### config.mk
export PLATFORM = asap7
export DESIGN_NAME = pulse_gen_multi
export DESIGN_NICKNAME = d
export VERILOG_FILES = /design/src/rtl/pulse_gen_multi.sv
export SDC_FILE = /design/constraint.sdc
export NUM_CORES = 1
export LEC_CHECK = 0
export BUFFER_PORTS_ARGS = -buffer_cell BUFx2_ASAP7_75t_R
export CORE_ASPECT_RATIO = 2
export CORE_MARGIN = 2
export CORE_UTILIZATION = 55
export CORNER = BC
export DETAILED_ROUTE_END_ITERATION = 8
export GPL_TIMING_DRIVEN = 0
export PLACE_DENSITY = 0.77
export SLEW_MARGIN = 30
export SYNTH_ARGS = -nofsm -noshare
export SYNTH_HDL_FRONTEND = slang
export SYNTH_SLANG_ARGS = --single-unit
### constraint.sdc
# times in ps, capacitances in fF
create_clock -name clk -period 630 [get_ports clk]
set_clock_uncertainty 5 [all_clocks]
set_input_delay 126 -clock clk [delete_from_list [all_inputs] [get_ports clk]]
set_output_delay 126 -clock clk [all_outputs]
set_load 1 [all_outputs]
### src/rtl/pulse_gen_multi.sv
// pulse_gen_multi: multi-channel, runtime-programmable tick generator.
//   Each channel emits a one-clk-wide strobe every div[i] enabled clk cycles.
//   The strobes are clock enables for time counters and display logic.
//   They are never used as clocks.
//
// Optional feature macro: PULSE_GEN_SQUARE_OUT_EN
//   When defined, the sq_out port is present. Each sq_out[i] toggles on every pulse[i].
//   This gives a 50% square wave with a period of 2*div[i] enabled cycles.
//
// Ports:
//   clk      in   system clock, all logic on posedge
//   rst      in   synchronous reset, active-high
//   en       in   per-channel count enable
//   sync     in   one-cycle strobe, clears every channel's phase
//   cfg_wr   in   one-cycle divisor write strobe
//   cfg_ch   in   channel index for cfg_wr
//   cfg_div  in   new divisor for cfg_ch
//   cfg_err  out  one-cycle strobe: cfg_wr rejected (bad channel or zero divisor)
//   pulse    out  per-channel tick strobe, registered
//   sq_out   out  per-channel square wave (macro only)
module pulse_gen_multi #(
  parameter int unsigned CLK_FREQ = 50_000_000,
  parameter int unsigned NUM_CH   = 3,
  parameter int unsigned DIV_W    = 32,
  parameter int unsigned CH_W     = 2
) (
  input  logic              clk,
  input  logic              rst,
  input  logic [NUM_CH-1:0] en,
  input  logic              sync,
  input  logic              cfg_wr,
  input  logic [CH_W-1:0]   cfg_ch,
  input  logic [DIV_W-1:0]  cfg_div,
  output logic              cfg_err,
  output logic [NUM_CH-1:0] pulse
`ifdef PULSE_GEN_SQUARE_OUT_EN
  ,
  output logic [NUM_CH-1:0] sq_out
`endif
);

  localparam logic [DIV_W-1:0] DivRst = DIV_W'(CLK_FREQ);

  logic [DIV_W-1:0]  cnt_q [NUM_CH];
  logic [DIV_W-1:0]  cnt_d [NUM_CH];
  logic [DIV_W-1:0]  div_q [NUM_CH];
  logic [DIV_W-1:0]  div_d [NUM_CH];
  logic [NUM_CH-1:0] pulse_q, pulse_d;
  logic              cfg_err_q, cfg_err_d;
  logic              wr_ok;
  logic [NUM_CH-1:0] wr_hit;
`ifdef PULSE_GEN_SQUARE_OUT_EN
  logic [NUM_CH-1:0] sq_q, sq_d;
`endif

  // A rejected write must leave every channel untouched.
  assign wr_ok = cfg_wr && (32'(cfg_ch) < NUM_CH) && (cfg_div != '0);

  always_comb begin
    wr_hit = '0;
    for (int i = 0; i < NUM_CH; i++) begin
      wr_hit[i] = wr_ok && (cfg_ch == CH_W'(i));
    end
  end

  always_comb begin
    cfg_err_d = cfg_wr && !wr_ok;
    pulse_d   = '0;
`ifdef PULSE_GEN_SQUARE_OUT_EN
    sq_d      = sq_q;
`endif
    for (int i = 0; i < NUM_CH; i++) begin
      cnt_d[i] = cnt_q[i];
      div_d[i] = div_q[i];
      if (wr_hit[i]) begin
        // A new divisor restarts the phase, so no stray pulse comes from the old count.
        div_d[i] = cfg_div;
        cnt_d[i] = '0;
`ifdef PULSE_GEN_SQUARE_OUT_EN
        sq_d[i]  = 1'b0;
`endif
      end else if (sync) begin
        cnt_d[i] = '0;
`ifdef PULSE_GEN_SQUARE_OUT_EN
        sq_d[i]  = 1'b0;
`endif
      end else if (en[i]) begin
        // cnt never exceeds div-1, so this compare is the only wrap point.
        if (cnt_q[i] == div_q[i] - DIV_W'(1)) begin
          cnt_d[i]   = '0;
          pulse_d[i] = 1'b1;
`ifdef PULSE_GEN_SQUARE_OUT_EN
          sq_d[i]    = ~sq_q[i];
`endif
        end else begin
          cnt_d[i] = cnt_q[i] + DIV_W'(1);
        end
      end
    end
  end

  always_ff @(posedge clk) begin
    if (rst) begin
      for (int i = 0; i < NUM_CH; i++) begin
        cnt_q[i] <= '0;
        div_q[i] <= DivRst;
      end
      pulse_q   <= '0;
      cfg_err_q <= 1'b0;
`ifdef PULSE_GEN_SQUARE_OUT_EN
      sq_q      <= '0;
`endif
    end else begin
      cnt_q     <= cnt_d;
      div_q     <= div_d;
      pulse_q   <= pulse_d;
      cfg_err_q <= cfg_err_d;
`ifdef PULSE_GEN_SQUARE_OUT_EN
      sq_q      <= sq_d;
`endif
    end
  end

  assign pulse   = pulse_q;
  assign cfg_err = cfg_err_q;
`ifdef PULSE_GEN_SQUARE_OUT_EN
  assign sq_out  = sq_q;
`endif

endmodule

Word level (Yosys, flattened, before mapping)
Cells that the tools add are included.
Word-level totals
  flip-flop bits (word level): 196
  bits of input ports: 41
  output and inout bits: 4
  logic and storage cells: 46
Cells by class
  $add $sub $neg: 6
  magnitude comparators: 1
  eq/ne operators: 5
  multiplexer cells: 6
  bitwise logic cells: 3
  reductions and logical operators: 15
Operators with widths (count)
  32-bit by 1-bit adder with 32-bit output (second input constant): 3
  32-bit == test: 3
  32-bit 2-to-1 mux: 3
  32-bit by 1-bit subtractor with 32-bit output (second input constant): 3
  32-bit nonzero test: 1
  4-bit OR reduction: 3
  3-bit OR reduction: 3
  1-bit logical AND: 6
  1-bit 2-to-1 mux: 3
  1-bit NOT: 3
  2-bit by 1-bit == test with 1-bit output (second input constant): 1
  2-bit == test (second input constant): 1
  2-bit zero test: 1
  2-bit less-than comparator (second input constant): 1
  1-bit zero test: 1

Depth between registers and ports, before layout
Gate-level depths: netlist of run 1.
  depth in word-level cells: 5
  gate-level depth with buffers: 11
  mapped depth without buffers: 8

Worst setup path before layout of run 1
No wires, ideal clock.
  path type: input port to flip-flop
  from: input en[0]
  to: register cnt_q[94] (netlist name)
  setup time: 15.3 ps
  data arrival time: 375.5 ps
  required time: 609.7 ps
  setup slack: 234.2 ps
  stages: 9
  buffers on the path: 1
  cell sequence: INVx1 > OR5x1 > OR4x1 > OR2x2 > OR5x1 > BUFx2 > OR5x1 > XOR2x2 > AND3x1
RTL lines
  from (decl): line 29  | input logic [NUM_CH-1:0] en,
  to (signal assigned): line 114  | cnt_q <= cnt_d;
  to (decl): line 44  | logic [DIV_W-1:0] cnt_q [NUM_CH];

==> run summary, run 1 <==
The arrival time at the worst endpoint is between 400 and 500 ps. Summed over all nets, the half-perimeter wirelength after detailed placement is 2935 um. STA classifies the critical path startpoint as an input port. For this run, global-route usage on M4 was measured as around 2.2%. The weighted congestion reported at the end of routability-driven placement is 0.5709. Each instance of the synthesized netlist takes up on average approximately 0.14 um2. The overall power consumption came out at 1.198 mW. Among all flip-flop cells after synthesis, the most frequent one is DFFHQNx1. The final number of hold-violating endpoints came out at 0.

Dividing the detail-routed via count by the number of cells gives roughly 7.7. Summed over all layers, the global routing overflow is 0. The latest clock arrival within the worst-skew pair came out at roughly 65 ps.

The worst-case vdd ir drop came out at 2592 uV. The most prevalent standard cell on the critical path is BUFx2. The top-level I/O count came out at 45. The count of cell types in the netlist came out at 38. The actual slew at the worst max-slew pin came out at 54.08 ps. The vias after detailed routing came out at 11820. The average routed wire per standard cell is 2.430 um. The run finished with clean final reports. The number of core rows is 92.

Setup repair after global routing left no endpoint under its margin. The commonest cells after synthesis are DFFHQNx1 (196), NAND2x1 (130), XNOR2x2 (108). The TritonCTS sink count is around 200. The sequential element share of the synthesized area is about a third. The maximum level of the CTS H-tree is 4. The layer with the highest usage is M3.

Before antenna repair, the detailed router went through 4 iterations. The root buffer cell chosen for the clock tree is BUFx8. The remaining max-slew budget at the tightest pin came out at 83.10%.

For this configuration, the core starts out at a cell density of roughly 56%. The synthesized design devotes to its leading area cell type around 33% of total area. The number of nets in the layout is ~1400. The cell taking the most area after synthesis is DFFHQNx1. The post-CTS setup repair buffer count came out at 0. The critical path is of the input port to flop type. Yosys attributes the largest share of cell area to DFFHQNx1 (33%), XNOR2x2 (10%), XOR2x2 (8.2%), NAND2x1 (6.6%), AND3x1 (4.9%). The number of nets in the synthesized netlist came out at 1318.

The number of global-route vias before repair came to 11190. The combined area of all synthesized cells came out at 172.9 um2. Measured along the y axis, the die boundary spans 29.07 um. The combined global-route utilization of all metal layers came out at 9.240%. The required time of the worst setup path came out at between 600 and 700 ps.

The port buffer count is 44. The min-delay analysis places its worst path in the category flop to flop. The initial DRC count came out at 265. For this run, the number of Yosys warnings is 1. The routed wire length came out at 3735 um. The die area came out at 480.7 um2. The reported max-cap violation count is 0. The first global-routing pass estimated 5773 um of wire. Among all stages on the critical path, the largest delay is contributed by OR4x1. The number of storage elements in the synthesis netlist is 196. The clock buffer count from CTS is 17. By instance count, the leading cell after synthesis is DFFHQNx1. The number of routed nets with antenna violations came out at 0. The max-slew violation count was 0. Traced cell by cell, the critical path runs through BUFx2 > INVx1 > OR3x1 > OR4x1 > OR5x1 > BUFx2 > OR2x2 > BUFx2 > OR4x1 > XOR2x2 > AND2x2. The critical path's largest stage delay came out at 43 ps. The number of instances in the synthesized netlist came out at 1277. TritonCTS built the clock tree. The maximum number of buffers from clock root to sink came out at 2. The post-route fraction of the period consumed by the critical path came out at 57.69%.

Setup violations remaining at the end of the flow were counted as 0. The share of final-layout standard cells stronger than drive strength 1 came out at 40.28%. The routing usage on M3 came out at 22.42%. The overall die width is 16.54 um.

The sum of negative setup slack is 0 ps. The async set or reset register ratio after synthesis came out at 0%. The largest driver fanout on the critical path is 8. Based on the critical path, the design can be clocked at up to 2751 MHz. The largest net degree at the start of global routing came out at 18. STA classifies the critical path endpoint as a flop. The clock edge transition at the registers on the reported setup and hold paths came out at 11 ps. The number of hold buffers added after CTS is 0. Global routing used between 10% and 20% of the available M2 tracks. The repair_antennas step left the layout with diodes totalling 0. The minimum clock period came out at approximately 360 ps.

The analysis attributes to cell leakage a power of 129.3 nW. After clock tree synthesis, the repair step resized 0 gates. The power density normalized to cell area is 6300 nW/um2. In this run the standard cell core region covers 309.9 um2. The area added between synthesis and finish is 9.994%. The remaining routing DRC violations is 0.
## routing by layer
layer | wire, um | up-vias
M1 | - | 4642
M2 | 1181 | 6563
M3 | 2158 | 546
M4 | 290 | 69
M5 | 104 | 0
M6 | 0 | 0
M7 | 0 | -
## registers in the layout, summed over array words and instances (netlist names)
name	flops
cfg_err	1
cnt_q	96
div_q	96
pulse	3
## worst max-delay path, delay by kind of cell
family	cells	cell delay, ps
and+or+nand+nor	6	179
buffers and inverters	4	76
xor gates and xnor gates	1	25
## through the flow
step | instances | instance area, um2 | util (%) | hold WS [ps] | setup slack, ps
after detailed placement | 1505 | 181.4 | 58.56 | 44.33 | 201.5
after global routing | 1537 | 190.2 | 61.37 | 46.74 | 263.2
after floorplan | 1277 | 172.9 | - | 41.46 | 234.2
after CTS | 1537 | 190.2 | 61.37 | 44.76 | 269.7
final | 1537 | 190.2 | 61.37 | 44.79 | 266.5
after global placement | 1505 | 181.4 | 58.56 | 43.67 | 202.3
## cell usage in the layout (no fill, tap or decap), types with 7 or more instances in the layout
master    Yosys  final
DFFHQNx1    196    196
NAND2x1     130    130
BUFx2        73    118
XNOR2x2     108    108
AND3x1       97     97
XOR2x2       88     88
AND2x2       64     64
OA211x2      63     63
AND4x1       61     61
OR3x1        57     57
AO21x1       50     50
OR2x2        48     48
INVx1        45     45
OAI21x1      34     34
OR4x1        33     33
AND5x1       27     27
OR5x1        24     24
BUFx16f       0     16
NAND3x1      14     14
NOR2x1       14     14
AOI21x1       9      9
OA21x2        7      7
## logic make-up (layout without fill, tap and decap cells)
| logic type | Yosys count | count (layout) | share of synthesized area, % |
|---|---|---|---|
| buf+inv | 121 | 197 | 4.402 |
| xor+xnor | 196 | 196 | 18.18 |
| simple gates | 581 | 581 | 32.18 |
| flops | 196 | 196 | 33.06 |
| compound gates | 183 | 183 | 12.18 |
## report_power, final
group	switching [mW]	total [mW]	leakage, nW	internal, mW
clock network	0.212	0.565	8.20	0.353
registers	0.0159	0.500	30.9	0.484
logic	0.0632	0.133	90.3	0.0697
total	0.291	1.20	129	0.907
## path summary, 6_finish.rpt
check | to | cells past startpoint | slack, ps | start
worst min-delay path | cnt_q[62]$_SDFFE_PP0P_ | 2 | 45 | cnt_q[62]$_SDFFE_PP0P_
worst max register to register | cnt_q[6]$_SDFFE_PP0P_ | 11 | 276 | div_q[1]$_SDFFE_PP0P_
worst max-delay path | cnt_q[26]$_SDFFE_PP0P_ | 11 | 267 | en[2]
worst min register to register | cnt_q[62]$_SDFFE_PP0P_ | 2 | 45 | cnt_q[62]$_SDFFE_PP0P_
## layout make-up
class                           instances  area [um2]
Sequential cell                       196       57.15
Buffer                                 76       5.642
Timing Repair Buffer                   44       3.208
Tap cell                              184       5.365
Inverter                               45       1.968
Clock buffer                           24       7.480
Fill cell                            1620       119.7
Clock inverter                          8       1.225
Multi-Input combinational cell        960       108.1
Note: power is estimated with default switching activity, not from simulation.
==> inputs of run 2 (changes only) <==
Settings changed: ABC_AREA set to 1.
Clock period 630 ps to 355 ps, I/O delays scaled along.
==> run summary, run 2 <==
Run status: completed (unchanged). The number of core rows came out at 99 (was 92). The overall die width came out at 17.53 um (was 16.54 um).

The mean cell area of the mapped netlist was 0.1240 um2 (was 0.1354 um2). The cell taking the most area after synthesis was DFFHQNx1 (unchanged). The TritonCTS sink count is 196 (unchanged). The combined area of all synthesized cells is 201.4 um2 (was 172.9 um2). Setup repair after global routing missed its margin: false (unchanged). The required time of the worst setup path is 397 ps (was 677 ps).

The area added between synthesis and finish came out at 9.251% (was 9.994%). The average routed wire per standard cell is 2.204 um (was 2.430 um). The total iterations of the first detailed-routing run is 6 (was 4).

The maximum number of buffers from clock root to sink is 2 (unchanged). The worst path setup slack after routing is 20.52 ps (was 266.5 ps). Most area-consuming cells after synthesis: DFFHQNx1 (28%), XOR2x2 (13%), NOR2x1 (8.7%), NAND2x1 (6.9%), NAND3x1 (4.9%) (was DFFHQNx1 (33%), XNOR2x2 (10%), XOR2x2 (8.2%), NAND2x1 (6.6%), AND3x1 (4.9%)). The initial core utilization came out at 56.04% (was 55.79%). The wire length on M2 is 1279 um (was 1181 um).

The number of nets in the synthesized netlist is 1665 (was 1318). The vertical die dimension came to 31.06 um (was 29.07 um). The area occupied by registers came out at 57.15 um2 (unchanged). The power density normalized to cell area came out at 9844 nW/um2 (was 6300 nW/um2). The path type of the worst min-delay path is input port to flop (was flop to flop). The number of hold buffers added after CTS is 0 (unchanged).

The largest driver fanout on the critical path came out at 10 (was 8). The final instance area is 220.1 um2 (was 190.2 um2). The TritonCTS clock tree was built (unchanged). The cell leakage power is 139.5 nW (was 129.3 nW). The number of placed instances, taps included is 1862 (was 1505).

The detail-routed via count per cell is 6.910 (was 7.690). The area of the core region is 359.4 um2 (was 309.9 um2). The largest net degree at the start of global routing came to 23 (was 18). The routed wire length came out at 4177 um (was 3735 um). The number of instances in the synthesized netlist was 1624 (was 1277). Commonest cells in the netlist: INVx1 (220), NOR2x1 (201), DFFHQNx1 (196) (was DFFHQNx1 (196), NAND2x1 (130), XNOR2x2 (108)). The buffer type at the clock tree root is BUFx8 (unchanged). The share of final-layout standard cells stronger than drive strength 1 was 28.99% (was 40.28%). The actual slew at the worst max-slew pin came to 57.38 ps (was 54.08 ps). The clock edge transition at the registers on the reported setup and hold paths is 15 ps (was 11 ps). The type of the worst setup path is flop to flop (was input port to flop).

The latest clock arrival within the worst-skew pair came out at 66 ps (was 65 ps). The number of nets in the layout is 1725 (was 1381). The combined global-route utilization of all metal layers was 9.345% (was 9.240%).

The number of storage elements in the synthesis netlist came out at 196 (unchanged). The kind of launch point of the worst setup path is a flop (was input port). The initial DRC count is 145 (was 265). The maximum operating frequency came out at 2990 MHz. The multi-input combinational cell area is 130.2 um2 (was 108.1 um2).

The nature of the critical path endpoint is a flop (unchanged). The final instance count without filler cells came out at 1895 (was 1537). The final setup violation count is 0 (unchanged).

The final hold slack came out at 15.03 ps (was 44.79 ps). The top-level I/O count is 45 (unchanged). The sum of negative setup slack is 0 ps (unchanged). The HPWL after detailed placement is 3514 um (was 2935 um). The minimum clock period came out at 334.5 ps. The wire length of the first global-routing pass was 6438 um (was 5773 um). The fill cell instance count of the final layout is 1820 (was 1620). The arrival time at the worst endpoint is 377 ps (was 411 ps). Highest-count cells in the layout ignoring fill and taps: INVx1 (220), NOR2x1 (201), DFFHQNx1 (196) (was DFFHQNx1 (196), NAND2x1 (130), BUFx2 (118)). The number of warnings issued by yosys is 1 (unchanged). The library cell with the highest instance count after synthesis is INVx1 (was DFFHQNx1). The pre-CTS worst setup slack is 9.117 ps (was 201.5 ps). The post-place instance area is 210.1 um2 (was 181.4 um2).

The port buffer count is 40 (was 44). The wire length on M3 came out at 2510 um (was 2158 um). The number of global-route vias before repair is 12710 (was 11190). The remaining max-slew budget at the tightest pin is 82.07% (was 83.10%). The residual overflow from global routing came to 0 (unchanged).

The weighted congestion reported at the end of routability-driven placement was 0.6415 (was 0.5709). The reported max-cap violation count is 0 (unchanged). The antenna diode instance count is 0 (unchanged). The count of cell types in the netlist came to 33 (was 38). The clock buffer count from CTS came to 17 (unchanged). The most common cell after layout, fill and taps aside is INVx1 (was DFFHQNx1). The vias after detailed routing was 13100 (was 11820). The die area is 544.5 um2 (was 480.7 um2). The max-slew violation count is 0 (unchanged). The final number of hold-violating endpoints was 0 (unchanged). The routed length on M4 is 233 um (was 290 um). The remaining routing DRC violations came out at 0 (unchanged).

The post-route fraction of the period consumed by the critical path came out at 94.22%. The maximum level of the CTS H-tree is 4 (unchanged). The predominant post-synthesis flop cell is DFFHQNx1 (unchanged).

The sequential element share of the synthesized area came out at 28.37% (was 33.06%). The number of routed nets with antenna violations was 0 (unchanged). The async set or reset register ratio after synthesis came out at 0% (unchanged).

The worst-case vdd ir drop was 5197 uV (was 2592 uV). The top cell type's share of synthesized area came out at 28.37% (was 33.06%).
## run 2: cell count changes in the layout (fill, tap and decap cells not counted), moves of 48 or more
cell / delta
NAND3x1: +48
OR3x1: -53
XOR2x2: +69
XNOR2x2: -72
INVx1: +175
OA21x2: +50
NOR3x1: +50
NOR2x1: +187
## run 2: logic make-up after synthesis
kind of cell / synth area share (%)
compound gates: 14.72
xor+xnor: 15.37
buf+inv: 6.971
flops: 28.37
simple gates: 34.56
## run 2: critical path, stage by stage (launching register included)
cell and delay [ps]:
DFFHQNx1 54, NAND2x2 23, NOR2x2 19, NAND2x1 22, NOR2x1 23, NAND2x1 23, XOR2x2 27, NAND2x1 10
NOR3x1 16, NAND2x1 13, NOR2x1 10, NAND2x1 10, OAI21x1 18, BUFx3 31, NOR3x1 12
## run 2: layout make-up
| type | count | area share [%] |
|---|---|---|
| multi-input cells | 1153 | 59.18 |
| flip-flops and latches | 196 | 25.97 |
| inverters | 222 | 4.433 |
| well taps | 198 | 2.624 |
| clock buffers | 18 | 2.518 |
| clock inverters | 14 | 1.955 |
| plain buffers | 53 | 1.955 |
| repair buffers | 41 | 1.365 |
## run 2: timing repair
action / 4_1_cts / 5_1_grt
setup buffers: 0 / 1
endpoints found under the hold margin: 0 / 0
setup endpoints to repair: 0 / 4
gates resized for setup: 0 / 1
## run 2: path summary, 6_finish.rpt
check             slack [ps]  cells past startpoint                   start                endpoint
hold / removal            15                      2                  cfg_wr      cfg_err$_SDFF_PP0_
setup / recovery          21                     14  div_q[64]$_SDFFE_PP0P_  cnt_q[68]$_SDFFE_PP0P_
setup reg to reg          21                     14  div_q[64]$_SDFFE_PP0P_  cnt_q[68]$_SDFFE_PP0P_
hold reg to reg           34                      1  div_q[63]$_SDFFE_PP0P_  div_q[63]$_SDFFE_PP0P_
## run 2: per-layer routing
layer / GRT usage (%) / part of all wire, % / up-vias
M7: 0.9995 / 1.3 / -
M6: 0 / 0.024 / 12
M5: 2.166 / 2.3 / 12
M4: 1.667 / 5.6 / 76
M3: 23.57 / 60 / 480
M2: 16.18 / 31 / 7199
M1: - / - / 5316
## run 2: stage by stage
| stage | util (%) | power (mW) |
|---|---|---|
| floorplan | - | 1.181 |
| global placement | 58.46 | 1.228 |
| detailed placement | 58.46 | 1.231 |
| CTS | 61.20 | 2.166 |
| global route | 61.23 | 2.205 |
| finish | 61.23 | 2.166 |
## run 2: where the power goes
part	internal, mW	leakage [nW]	switching (mW)	total (mW)
clock network	0.507	7.68	0.454	0.961
logic	0.145	101	0.168	0.314
registers	0.860	31.0	0.0309	0.891
total	1.51	139	0.653	2.17
==> inputs of run 3 (changes only) <==
Settings changed: BUFFER_PORTS_ARGS -buffer_cell BUFx2_ASAP7_75t_R to not set, CORE_MARGIN 2 to not set, DONT_BUFFER_PORTS set to 1, PLACE_DENSITY 0.77 to 0.76.
==> run summary, run 3 (synthesis gave the netlist of run 2 again) <==
The routed length on M4 is 274 um (was 233 um). The count of cells along the worst hold path is 1 (was 2). The overall die width came to 15.53 um (was 17.53 um). The maximum number of buffers from clock root to sink is 2 (unchanged). The post-route fraction of the period consumed by the critical path came to 97.95% (was 94.22%). The area added between synthesis and finish is 7.644% (was 9.251%). The wire length of the first global-routing pass was 6413 um (was 6438 um). The TritonCTS clock tree is built (unchanged). The cell leakage power is 137.8 nW (was 139.5 nW). The arrival time at the worst endpoint is 395 ps (was 377 ps). The residual overflow from global routing came out at 0 (unchanged).

The startpoint of the most critical register-to-register path was div_q[33]$_SDFFE_PP0P_ (was div_q[64]$_SDFFE_PP0P_). Setup repair after global routing missed its margin: false (unchanged). The share of the core filled with cells is 60.08% (was 61.23%). The number of nets in the layout is 1685 (was 1725). The weighted congestion reported at the end of routability-driven placement came out at 0.6005 (was 0.6415). The remaining routing DRC violations is 0 (unchanged). The port buffer count came out at 0 (was 40). The power density normalized to cell area is 9953 nW/um2 (was 9844 nW/um2). The wire length on M3 came out at 2552 um (was 2510 um). The TritonCTS sink count is 196 (unchanged). The largest driver fanout on the critical path is 10 (unchanged). The clock buffer count from CTS is 17 (unchanged). The number of global-route vias before repair came to 12590 (was 12710). Highest-count cells in the layout ignoring fill and taps: INVx1 (220), NOR2x1 (201), DFFHQNx1 (196) (unchanged).

The sum of negative setup slack is 0 ps (unchanged). The fill cell instance count of the final layout is 1876 (was 1820). The buffer type at the clock tree root was BUFx8 (unchanged). The cell depth of the worst flop-to-flop path is 14 (unchanged). The final number of hold-violating endpoints came out at 0 (unchanged).

The remaining max-slew budget at the tightest pin came out at 80.10% (was 82.07%). The minimum clock period is 347.7 ps (was 334.5 ps). The kind of launch point of the worst setup path is a flop (unchanged). The required time of the worst setup path is 402 ps (was 397 ps). The vias after detailed routing came out at 12760 (was 13100). The number of routed nets with antenna violations came out at 0 (unchanged).

The average routed wire per standard cell is 2.262 um (was 2.204 um). The reported max-cap violation count is 0 (unchanged). The most common cell after layout, fill and taps aside was INVx1 (unchanged). The type of the worst setup path was flop to flop (unchanged). The launch instance of the worst min-delay path is cfg_div[23] (was cfg_wr). The wire length on M2 is 1227 um (was 1279 um). The clock edge transition at the registers on the reported setup and hold paths is 21 ps (was 15 ps). The routed wire length came out at 4196 um (was 4177 um). The overall power consumption came to 2.158 mW (was 2.166 mW). The max-slew violation count is 0 (unchanged). The final setup violation count came out at 0 (unchanged). The initial core utilization came to 55.82% (was 56.04%). The post-CTS setup repair buffer count came to 0 (unchanged). The pre-CTS worst setup slack came out at 11.07 ps (was 9.117 ps).

The top-level I/O count is 45 (unchanged). The latest clock arrival within the worst-skew pair is 65 ps (was 66 ps). The number of core rows is 99 (unchanged). The area of the core region is 360.9 um2 (was 359.4 um2). The HPWL after detailed placement came out at 3519 um (was 3514 um). The total iterations of the first detailed-routing run came out at 3 (was 6). The worst path setup slack after routing is 7.277 ps (was 20.52 ps). Run status: completed (unchanged). The worst-case vdd ir drop was 5156 uV (was 5197 uV). The share of final-layout standard cells stronger than drive strength 1 was 27.34% (was 28.99%). The largest net degree at the start of global routing came to 22 (was 23). The initial DRC count is 206 (was 145). The antenna diode instance count is 0 (unchanged). The actual slew at the worst max-slew pin is 63.68 ps (was 57.38 ps). The maximum level of the CTS H-tree is 4 (unchanged). The vertical die dimension came out at 29.06 um (was 31.06 um). The detail-routed via count per cell came out at 6.879 (was 6.910). The start point of the critical path is div_q[33]$_SDFFE_PP0P_ (was div_q[64]$_SDFFE_PP0P_).

The die area was 451.4 um2 (was 544.5 um2). The nature of the critical path endpoint is a flop (unchanged). The path type of the worst min-delay path is input port to flop (unchanged).

The maximum operating frequency is 2876 MHz (was 2990 MHz). The combined global-route utilization of all metal layers is 11.41% (was 9.345%).
[run 3: changes by cell type in the layout (fill, tap and decap cells not counted), moves of 2 or more]
cell,delta
CKINVDCx6p67,-2
BUFx2,-39
CKINVDCx11,-2
INVx8,+2
CKINVDCx9p33,+2
CKINVDCx10,-2
[run 3: path summary, 6_finish.rpt]
kind	to	slack (ps)
setup / recovery	cnt_q[55]$_SDFFE_PP0P_	7
hold / removal	div_q[87]$_SDFFE_PP1P_	0.7
setup reg to reg	cnt_q[55]$_SDFFE_PP0P_	7
hold reg to reg	div_q[63]$_SDFFE_PP0P_	34
[run 3: metrics by stage]
stage	hold slack (ps)	cells	area (um2)
6_report	0.6567	1855	216.8
5_1_grt	0.1347	1855	216.8
4_1_cts	0.3494	1855	216.7
3_5_place_dp	33.71	1822	207.2
3_3_place_gp	33.57	1822	207.2
2_1_floorplan	31.46	1624	201.4
[run 3: worst max-delay path: stages (launching register included)]
cell      delay (ps)
DFFHQNx1          48
NAND2x1           22
NOR2x1            25
NAND2x2           21
INVx1              9
NAND2x1           19
NOR2x1            17
NAND2x1           15
AND2x2            17
NOR3x1            11
NAND3x1           14
NOR2x1            17
AOI21x1           34
BUFx2             32
AND2x2            17
[run 3: routing by layer]
| layer | vias to the layer above | GRT usage (%) | part of all wire (%) |
|---|---|---|---|
| M7 | - | 0 | 0 |
| M6 | 0 | 0 | 0 |
| M5 | 0 | 3.333 | 3.4 |
| M4 | 80 | 3.267 | 6.5 |
| M3 | 425 | 29.59 | 61 |
| M2 | 7019 | 18.07 | 29 |
| M1 | 5236 | - | - |
[run 3: area by class of cell]
cell class / count / area [um2] / area share, %
buffer: 53 / 4.301 / 1.984
sequential: 196 / 57.15 / 26.36
tap: 198 / 5.774 / 2.663
inverter: 222 / 9.754 / 4.499
timing repair buffer: 1 / 0.07290 / 0.03362
multi-input combinational: 1153 / 130.3 / 60.09
clock buffer: 19 / 5.978 / 2.757
clock inverter: 13 / 3.499 / 1.614
[run 3: repair_timing]
action                     4_1_cts  5_1_grt
gates resized for setup          0        2
hold buffers                     1        0
setup endpoints to repair        0        1
hold endpoints to repair         1        0
[run 3: power breakdown]
| part | internal (mW) | switching (mW) |
|---|---|---|
| registers | 0.860 | 0.0305 |
| clock network | 0.534 | 0.438 |
| logic | 0.138 | 0.157 |
